## src/rtl/fetch_queue.sv

```systemverilog
// Instruction fetch queue: circular buffer of {instr, pc} between imem and decode, head read combinationally.
// Latency 1 cycle (push at edge N is poppable from N+1); in_ready drops only when full, independent of out_ready.
module fetch_queue #(
    parameter int DEPTH = 4,
    parameter int WIDTH = 32
) (
    input  logic                     clk,
    input  logic                     rst,
    input  logic                     flush,
    input  logic                     in_valid,
    output logic                     in_ready,
    input  logic [WIDTH-1:0]         in_instr,
    input  logic [WIDTH-1:0]         in_pc,
    output logic                     out_valid,
    input  logic                     out_ready,
    output logic [WIDTH-1:0]         out_instr,
    output logic [WIDTH-1:0]         out_pc,
    output logic [WIDTH-1:0]         out_pcplus4,
    output logic [$clog2(DEPTH):0]   count
);

    localparam int AW = $clog2(DEPTH);
    localparam int CW = AW + 1;
    localparam logic [CW-1:0]    FULL_CNT = CW'(DEPTH);
    localparam logic [WIDTH-1:0] NOP      = WIDTH'(32'h0000_0013);

    logic [WIDTH-1:0] instr_mem_q [DEPTH];
    logic [WIDTH-1:0] pc_mem_q    [DEPTH];

    logic [AW-1:0] wr_ptr_q, wr_ptr_d;
    logic [AW-1:0] rd_ptr_q, rd_ptr_d;
    logic [CW-1:0] count_q,  count_d;

    logic push;
    logic pop;

    assign in_ready  = (count_q != FULL_CNT);
    assign out_valid = (count_q != '0);
    assign count     = count_q;

    always_comb begin
        push     = in_valid & in_ready;
        pop      = out_valid & out_ready;
        wr_ptr_d = wr_ptr_q;
        rd_ptr_d = rd_ptr_q;
        count_d  = count_q;
        if (flush) begin
            wr_ptr_d = '0;
            rd_ptr_d = '0;
            count_d  = '0;
        end else begin
            if (push) wr_ptr_d = wr_ptr_q + 1'b1;
            if (pop)  rd_ptr_d = rd_ptr_q + 1'b1;
            case ({push, pop})
                2'b10:   count_d = count_q + 1'b1;
                2'b01:   count_d = count_q - 1'b1;
                default: count_d = count_q;
            endcase
        end
    end

    always_ff @(posedge clk) begin
        if (rst) begin
            wr_ptr_q <= '0;
            rd_ptr_q <= '0;
            count_q  <= '0;
        end else begin
            wr_ptr_q <= wr_ptr_d;
            rd_ptr_q <= rd_ptr_d;
            count_q  <= count_d;
        end
    end

    // Storage is never cleared; stale slots are hidden by count.
    always_ff @(posedge clk) begin
        if (push && !flush && !rst) begin
            instr_mem_q[wr_ptr_q] <= in_instr;
            pc_mem_q[wr_ptr_q]    <= in_pc;
        end
    end

    assign out_instr   = out_valid ? instr_mem_q[rd_ptr_q] : NOP;
    assign out_pc      = out_valid ? pc_mem_q[rd_ptr_q] : '0;
    assign out_pcplus4 = out_valid ? (pc_mem_q[rd_ptr_q] + WIDTH'(4)) : '0;

endmodule

```

## config.mk

```make
export PLATFORM = asap7
export DESIGN_NAME = fetch_queue
export DESIGN_NICKNAME = d
export VERILOG_FILES = /design/src/rtl/fetch_queue.sv
export SDC_FILE = /design/constraint.sdc
export NUM_CORES = 1
export LEC_CHECK = 0
export BUFFER_PORTS_ARGS = -buffer_cell BUFx2_ASAP7_75t_R
export CAP_MARGIN = 25
export CORE_UTILIZATION = 55
export CORNER = BC
export CTS_BUF_LIST = BUFx16f_ASAP7_75t_R
export CTS_CLUSTER_SIZE = 24
export DETAILED_ROUTE_END_ITERATION = 16
export GPL_TIMING_DRIVEN = 0
export PLACE_DENSITY = 0.83
export REMOVE_ABC_BUFFERS = 1
export SYNTH_ARGS = -nofsm -noshare
export SYNTH_HDL_FRONTEND = slang
export SYNTH_SLANG_ARGS = --single-unit
export TNS_END_PERCENT = 100
```

## constraint.sdc

```tcl
# times in ps, capacitances in fF
create_clock -name clk -period 320 [get_ports clk]
set_clock_uncertainty 15 [all_clocks]
set_input_delay 48 -clock clk [delete_from_list [all_inputs] [get_ports clk]]
set_output_delay 48 -clock clk [all_outputs]
set_load 0.5 [all_outputs]
```

==> results.toml, run 1 <==
[timing]
rsz0062_at_grt = "yes"
final_hold_viol_count = 0
period_share_pct = 129
post-route-min-period_ps = 412
timing.slew.headroom_pct = 57.0
setup_ws_ps = -91.8
tns_ps = -2493
worstMarginPinSlew_ps = 138
whs_ps = 6.21
finalSetupViolCount = 55
slew_violations = 0
timing.fmax_mhz = 2430

[setup_path]
critPathLaunchType = "flip-flop"
critPathMaxStageDelay_ps = 53
crit_type = "flip-flop to output port"
end_kind = "output port"
critPathArrivalTime_ps = 349
path_cells = "BUFx16f > BUFx16f > NAND2x2 > OA211x2 > OA222x2 > AND4x2 > AND3x4 > BUFx6f > AND3x4 > OA211x2 > BUFx3"
cp_slowest_cell = "DFFHQNx3"
crit_buf_inv = 4
crit_family = "simple AND/OR/NAND/NOR gates"
cp_max_fo = 8
rrSetupSlack_ps = 11
required_ps = 257

[die]
start_util_pct = 56.2
fp.dieH_um = 20.4
core-area_um2 = 332
die_w_um = 20.4
die_area_um2 = 417
ioPinCount = 170
rows = 67

[hold_path]
hold_path.class = "primary input to flip-flop"

[clock_tree]
clk_path_buf_depth = 3
path_clk_slew_ps = 16
clock-sinks = 265
cts_made_buffers = 15
insertion_delay_ps = 54
h-tree-depth = 1
root_buffer = "BUFx16f"
cts_tree = "done"

[finish]
stdcell_area_um2 = 221
syn_to_final_growth_pct = 18.4
final_common_cell = "AO21x1"
multiInputGateArea_um2 = 96.4
final_core_util_pct = 66.6
most-common-layout-cells = "AO21x1, NOR2x1, DFFHQNx1, BUFx2, INVx1"
drive_gt1_share_pct = 36.2
regArea_um2 = 77.3
antennaDiodeCount = 0
num-fill-cells = 1674
nets = 1789
final_cells = 1860

[grt]
grt_pass1_vias = 12198
grt_overflow = 0
grt_max_degree = 63
grt_first_pass_wirelength_um = 5980
track_usage_pct = 10.9

[route]
wl_m2_um = 1490
vias = 13288
dr.pass1.iters = 4
antenna_left = 0
routed_wl_um = 3880
drc = 0
post_drt_wl_per_cell_um = 2.08
drt-initial-drc-count = 288
wl_m3_um = 1870
vias_per_cell = 7.14
m4_length_um = 432

[synth]
yosysSeqAreaShare_pct = 41.4
synth_area_per_cell_um2 = 0.124
syn_inst = 1507
synth-seq-cells = 265
yosysWarnings = 1
syn_area_um2 = 187
synth_cell_types = 33

[placed_design]
place_area_um2 = 200
port_buffers = 169
place_congestion = 0.556
dpl.hpwl_um = 2330
pre_cts_ws_ps = -162
place_inst = 1715

[pwr]
power.total_mw = 3.56
power.density_mw_per_mm2 = 16100
vdd_drop_max_mv = 5.47
p_leak_nw = 157

[run]
maxCapViolCount = 0

[outcome]
violations = "setup timing"
outcome = "finished, violations left"
## worst paths after layout
kind | endpoint | start | cells past startpoint
hold / removal | instr_mem_q[0][6]$_DFFE_PP_ | in_instr[6] | 3
hold reg to reg | flip-flop | rd_ptr_q[1]$_SDFFE_PP0P_ | 2
setup / recovery | out_pcplus4[27] | flip-flop | 11
setup reg to reg | instr_mem_q[3][10]$_DFFE_PP_ | count[0]$_SDFFE_PP0P_ | 9
## routing by layer
metal	GRT usage [%]	up-vias	part of all wire [%]
M6	0	0	0
M5	1.84	0	2.4
M1	-	5367	-
M4	2.77	91	11
M3	22.6	785	48
M7	0	-	0
M2	25.6	7045	38
## registers in the layout (all words and copies together) (netlist names), named ones only
register     count
count            3
instr_mem_q    128
pc_mem_q       128
rd_ptr_q         2
wr_ptr_q         2
## report_power, final
part / switching, mW / total, mW / internal, mW
clock: 0.430 / 0.947 / 0.517
sequential: 0.173 / 1.77 / 1.59
combinational: 0.328 / 0.850 / 0.522
total: 0.932 / 3.56 / 2.63
## kinds of logic after synthesis
family,count (synthesis),synth area share [%]
xor+xnor,14,1.20
buf+inv,247,8.11
compound gates,460,24.5
flops,265,41.4
simple gates,521,24.8
## synthesized netlist by cell type, drive strengths merged
cell type    n  area, µm²
OA22         2      0.292
NAND2      130       11.4
AND5         2      0.408
XNOR2        7       1.12
OR2         29       2.54
AOI21        4      0.467
AND2        53       4.69
XOR2         7       1.12
OA222        6       1.05
INV        133       5.82
AOI22        1      0.146
NAND3        2      0.321
DFFHQN     265       77.3
AND3        15       1.33
OA21        33       3.37
NOR2       267       23.4
BUF        114       9.33
AOI211       4      0.700
AO21       274       24.0
OAI21       14       1.63
NOR3         1      0.160
OR4          1      0.102
OA211      122       14.2
OR3         10      0.875
AND4        11       1.14
## final cells by class
type	count	share of cell area, %
clock inverters	5	0.112
inverters	133	2.73
repair buffers	309	14.2
well taps	134	1.77
repair inverters	1	0.0461
flip-flops and latches	265	34.9
multi-input cells	995	43.6
clock buffers	18	2.61
## timing repair
item	CTS	global route
hold buffers	64	0
setup endpoints to repair	101	73
pin swaps	27	40
endpoints found under the hold margin	256	0
setup buffers	25	21
gates cloned	9	5
resized for setup	68	70
## worst register-to-register path: cells and delay by family (launching register included)
family / cells / stage delay [ps]
AND/OR/NAND/NOR: 6 / 159
buffers and inverters: 2 / 58
flip-flops: 1 / 54
AO/OA/AOI/OAI: 1 / 15
(Power assumes the default switching activity.)
==> run 2, diff against run 1 <==
==> constraint.sdc (replaced) <==
# times in ps, capacitances in fF
create_clock -name clk -period 415 [get_ports clk]
set_clock_uncertainty 15 [all_clocks]
set_input_delay 62.25 -clock clk [delete_from_list [all_inputs] [get_ports clk]]
set_output_delay 62.25 -clock clk [all_outputs]
set_load 0.5 [all_outputs]
==> run 2 against run 1 <==
  * The flow still finishes with violations (setup timing)
  * Non-clock buffer count down 90
  * Clock power shrank 23%
  * Flip-flop and latch count stayed put
  * Clock-buffer cell count stayed put
  * Design area shrank 4.6%
  * Cell count down 4.8%
  * Sequential power fell by 23%
  * Via count fell by 4.5%
  * Critical path type unchanged
==> results.toml, run 2 (synthesized netlist as in run 1, its figures left out) <==
[placed_design]
place_area_um2 = 200
pre_cts_ws_ps = -81.0
place_congestion = 0.556
port_buffers = 169
dpl.hpwl_um = 2330

[route]
post_drt_wl_per_cell_um = 2.08
vias_per_cell = 7.17
dr.pass1.iters = 4
antenna_left = 0
drc = 0
routed_wl_um = 3680
drt-initial-drc-count = 217
vias = 12687

[pwr]
vdd_drop_max_mv = 4.16
power.total_mw = 2.71
p_leak_nw = 144
power.density_mw_per_mm2 = 12800

[timing]
timing.fmax_mhz = 2360
whs_ps = 7.83
finalSetupViolCount = 12
timing.slew.headroom_pct = 61.7
period_share_pct = 102
setup_ws_ps = -9.31
slew_violations = 0
post-route-min-period_ps = 424
tns_ps = -52.6
rsz0062_at_grt = "yes"
worstMarginPinSlew_ps = 123
final_hold_viol_count = 0

[setup_path]
critPathMaxStageDelay_ps = 49
r2r_start = "count[0]$_SDFFE_PP0P_"
critPathArrivalTime_ps = 347
critPathLaunchType = "flip-flop"
end_kind = "output port"
path_cells = "BUFx12f > BUFx12f > BUFx3 > BUFx3 > OA211x2 > OA22x2 > AND5x2 > AND3x4 > BUFx6f > AND3x4 > OA211x2 > BUFx3"
rrSetupSlack_ps = 116
crit_type = "flip-flop to output port"
r2r-end = "count[1]$_SDFFE_PP0P_"
cp_slowest_cell = "DFFHQNx2"
required_ps = 338
cp_max_fo = 9
rr_worst_depth = 7
crit_path_frequent_cell = "BUFx3"

[outcome]
outcome = "finished, violations left"
violations = "setup timing"

[grt]
grt_pass1_vias = 11811
track_usage_pct = 10.5
grt_max_degree = 63
m4_usage_pct = 3.55
grt_use_m3_pct = 21.3
globalRoutem2Util_pct = 24.2
top_usage_layer = "M2"
grt_first_pass_wirelength_um = 5760
grt_overflow = 0

[run]
maxCapViolCount = 0

[finish]
nets = 1699
syn_to_final_growth_pct = 13.0
stdcell_area_um2 = 211
drive_gt1_share_pct = 32.1
final_common_cell = "AO21x1"
antennaDiodeCount = 0
num-fill-cells = 1737
most-common-layout-cells = "AO21x1, NOR2x1, DFFHQNx1, BUFx2, INVx1"

[die]
core-area_um2 = 332
rows = 67
start_util_pct = 56.2
ioPinCount = 170
die_w_um = 20.4
fp.dieH_um = 20.4
die_area_um2 = 417

[clock_tree]
cts_made_buffers = 15
cts_tree = "done"
insertion_delay_ps = 54
root_buffer = "BUFx16f"
h-tree-depth = 1
clock-sinks = 265
clk_path_buf_depth = 3
path_clk_slew_ps = 16
hold_buffers = 0

[hold_path]
hold_end = "instr_mem_q[1][12]$_DFFE_PP_"
hold_depth = 2
hold_path.class = "primary input to flip-flop"
worstHoldStart = "in_instr[12]"
==> run 2: cell types whose count changed in the layout (fill, tap and decap cells not counted), moves of 5 or more <==
cell,before,now
BUFx6f,19,6
NAND2x2,7,2
BUFx2,198,152
NAND2x1,123,128
BUFx3,58,36
BUFx12f,12,3
==> run 2: critical path: cells and delay by family (launching register included) <==
family | cells | cell delay [ps]
AOI/OAI and AO/OA | 3 | 74
and+or+nand+nor | 3 | 67
DFF | 1 | 49
buffers and inverters | 6 | 96
==> run 2: final cells by class <==
class                           count  area, µm²  share of cell area, %
Inverter                          133       6.01                   2.85
Multi-Input combinational cell    995       95.6                   45.3
Clock buffer                       18       5.77                   2.74
Sequential cell                   265       77.3                   36.6
Timing Repair inverter              1     0.0875                 0.0414
Timing Repair Buffer              219       22.1                   10.5
Tap cell                          134       3.91                   1.85
Clock inverter                      5      0.248                  0.117
==> run 2: per-layer routing <==
| layer | wire length (µm) | part of all wire [%] |
|---|---|---|
| M6 | 0 | 0 |
| M2 | 1380 | 38 |
| M3 | 1720 | 47 |
| M5 | 117 | 3.2 |
| M4 | 456 | 12 |
| M7 | 0 | 0 |
==> run 2: what timing repair did <==
item                       in CTS  in global routing
gates cloned                    7                  0
pin swaps                      20                 10
gates resized for setup        45                 11
setup buffers                  23                  2
setup endpoints to repair      80                 33
==> run 2: worst max path at each step <==
stage | start | endpoint | slack [ps]
floorplan | flip-flop | out_pcplus4[23] | -616
global placement | flip-flop | out_pcplus4[23] | -835
detailed placement | flip-flop | out_pcplus4[23] | -81
CTS | flip-flop | out_pcplus4[27] | -10
global route | flip-flop | out_pcplus4[27] | -20
finish | flip-flop | out_pcplus4[27] | -9
==> run 2: metrics by stage <==
stage          cells  utilization, %
6_report        1770            63.6
5_1_grt         1770            63.6
4_1_cts         1768            63.4
3_5_place_dp    1715            60.1
3_3_place_gp    1696            58.3
2_1_floorplan   1393               -
==> run 2: where the power goes <==
| part | switching (mW) | total, mW | internal, mW |
|---|---|---|---|
| combinational | 0.243 | 0.620 | 0.377 |
| sequential | 0.132 | 1.36 | 1.23 |
| clock | 0.331 | 0.729 | 0.399 |
==> run 3, diff against run 2 <==
--- a/config.mk
+++ b/config.mk
@@ -12,9 +12,11 @@
 export CTS_BUF_LIST = BUFx16f_ASAP7_75t_R
 export CTS_CLUSTER_SIZE = 24
 export DETAILED_ROUTE_END_ITERATION = 16
+export GPL_ROUTABILITY_DRIVEN = 0
 export GPL_TIMING_DRIVEN = 0
 export PLACE_DENSITY = 0.83
 export REMOVE_ABC_BUFFERS = 1
+export SKIP_LAST_GASP = 1
 export SYNTH_ARGS = -nofsm -noshare
 export SYNTH_HDL_FRONTEND = slang
 export SYNTH_SLANG_ARGS = --single-unit
==> run 3 against run 2 <==
  * Critical path depth stayed put
  * The run still ends with setup timing unresolved
  * First-iteration DRC count is 2.8% lower
  * Setup slack better by 0.13 ps
  * Largest power group unchanged
  * Fmax hardly changed
==> results.toml, run 3 (synthesized netlist as in run 1, its figures left out) <==
[outcome]
outcome = "finished, violations left"
violations = "setup timing"

[pwr]
pwr-share-seq_pct = 50.2
power.density_mw_per_mm2 = 12800
pwr-share-comb_pct = 22.9
swShare_pct = 26.0
p_leak_nw = 144
power.total_mw = 2.71
power.share.clock_pct = 26.9
vdd_drop_max_mv = 4.15
internal_power_mw = 2.00
p_switching_mw = 0.705

[die]
start_util_pct = 56.2
die_area_um2 = 417
die_w_um = 20.4
core-area_um2 = 332
rows = 67
fp.dieH_um = 20.4
ioPinCount = 170

[route]
drt-initial-drc-count = 211
vias_per_cell = 7.17
antenna_left = 0
routed_wl_um = 3680
vias = 12694
dr.pass1.iters = 4
drc = 0
post_drt_wl_per_cell_um = 2.08

[grt]
grt_pass1_vias = 11809
grt_max_degree = 63
grt_first_pass_wirelength_um = 5760
grt_overflow = 0
track_usage_pct = 10.5

[setup_path]
critPathLaunchType = "flip-flop"
critPathArrivalTime_ps = 347
r2r_start = "count[0]$_SDFFE_PP0P_"
rrSetupSlack_ps = 115
r2r-end = "count[1]$_SDFFE_PP0P_"
cp_max_fo = 9
required_ps = 338
rr_worst_depth = 7
end_kind = "output port"
crit_type = "flip-flop to output port"

[clock_tree]
clock-sinks = 265
hold_buffers = 0
insertion_delay_ps = 54
clk_path_buf_depth = 3
cts_made_buffers = 15
root_buffer = "BUFx16f"
path_clk_slew_ps = 16
h-tree-depth = 1
cts_tree = "done"

[placed_design]
place_inst = 1715
dpl.hpwl_um = 2330
place_area_um2 = 200
port_buffers = 169

[finish]
final_common_cell = "AO21x1"
drive_gt1_share_pct = 32.1
most-common-layout-cells = "AO21x1, NOR2x1, DFFHQNx1, BUFx2, INVx1"
final_core_util_pct = 63.5
antennaDiodeCount = 0
final_cells = 1770
stdcell_area_um2 = 211
nets = 1699
syn_to_final_growth_pct = 13.0

[timing]
worstMarginPinSlew_ps = 123
final_hold_viol_count = 0
timing.slew.headroom_pct = 61.7
rsz0062_at_grt = "yes"
post-route-min-period_ps = 424
timing.fmax_mhz = 2360
slew_violations = 0
finalSetupViolCount = 12
whs_ps = 7.83
setup_ws_ps = -9.17
period_share_pct = 102

[hold_path]
worstHoldStart = "in_instr[12]"
hold_depth = 2
hold_path.class = "primary input to flip-flop"
hold_end = "instr_mem_q[1][12]$_DFFE_PP_"

[run]
maxCapViolCount = 0
==> run 3: changes by cell type in the layout (fill, tap and decap cells not counted) <==
cell,change
BUFx3,-2
BUFx2,+2
==> run 3: per-layer routing <==
| metal | vias to the layer above | track usage [%] | wire, µm |
|---|---|---|---|
| M1 | 5188 | - | - |
| M2 | 6703 | 24.1 | 1380 |
| M3 | 712 | 21.3 | 1720 |
| M4 | 91 | 3.56 | 460 |
| M5 | 0 | 2.30 | 117 |
| M6 | 0 | 0 | 0 |
| M7 | - | 0 | 0 |
==> run 3: per-stage QoR <==
step	TNS (ps)	setup slack (ps)
final	-53.9	-9.17
after global routing	-268	-19.8
after CTS	-65.4	-10.2
after detailed placement	-1292	-81.0
after global placement	-101391	-835
after floorplan	-62354	-616
==> run 3: how the worst max path moves through the flow <==
stage,end,from
floorplan,out_pcplus4[23],flip-flop
global placement,out_pcplus4[23],flip-flop
detailed placement,out_pcplus4[23],flip-flop
CTS,out_pcplus4[27],flip-flop
global route,out_pcplus4[27],flip-flop
finish,out_pcplus4[27],flip-flop
==> run 3: final cells by class <==
cell class	count	area, µm²
fill	1739	121
multi-input combinational	995	95.6
sequential	265	77.3
timing repair buffer	219	22.1
inverter	133	6.01
clock buffer	18	5.77
tap	134	3.91
clock inverter	5	0.248
timing repair inverter	1	0.0875
==> run 3: critical path, stage by stage (launching register included) <==
cell and delay, ps:
DFFHQNx2 49, BUFx12f 18, BUFx12f 13, BUFx3 17, BUFx3 21, OA211x2 31, OA22x2 22, AND5x2 26
AND3x4 23, BUFx6f 13, AND3x4 18, OA211x2 22, BUFx3 14
==> run 3: power groups by stage <==
stage | registers [mW] | clock network (mW) | logic, mW
CTS | 1.36 | 0.735 | 0.616
detailed placement | 1.39 | 0 | 0.605
floorplan | 1.38 | 0 | 0.529
global route | 1.37 | 0.764 | 0.650
global placement | 1.39 | 0 | 0.623
finish | 1.36 | 0.729 | 0.620
==> run 3: what timing repair did <==
item / 4_1_cts / 5_1_grt
setup buffers: 23 / 2
gates cloned: 7 / 0
pin swaps: 20 / 10
setup endpoints to repair: 80 / 33
endpoints found under the hold margin: 0 / 0
gates resized for setup: 42 / 12
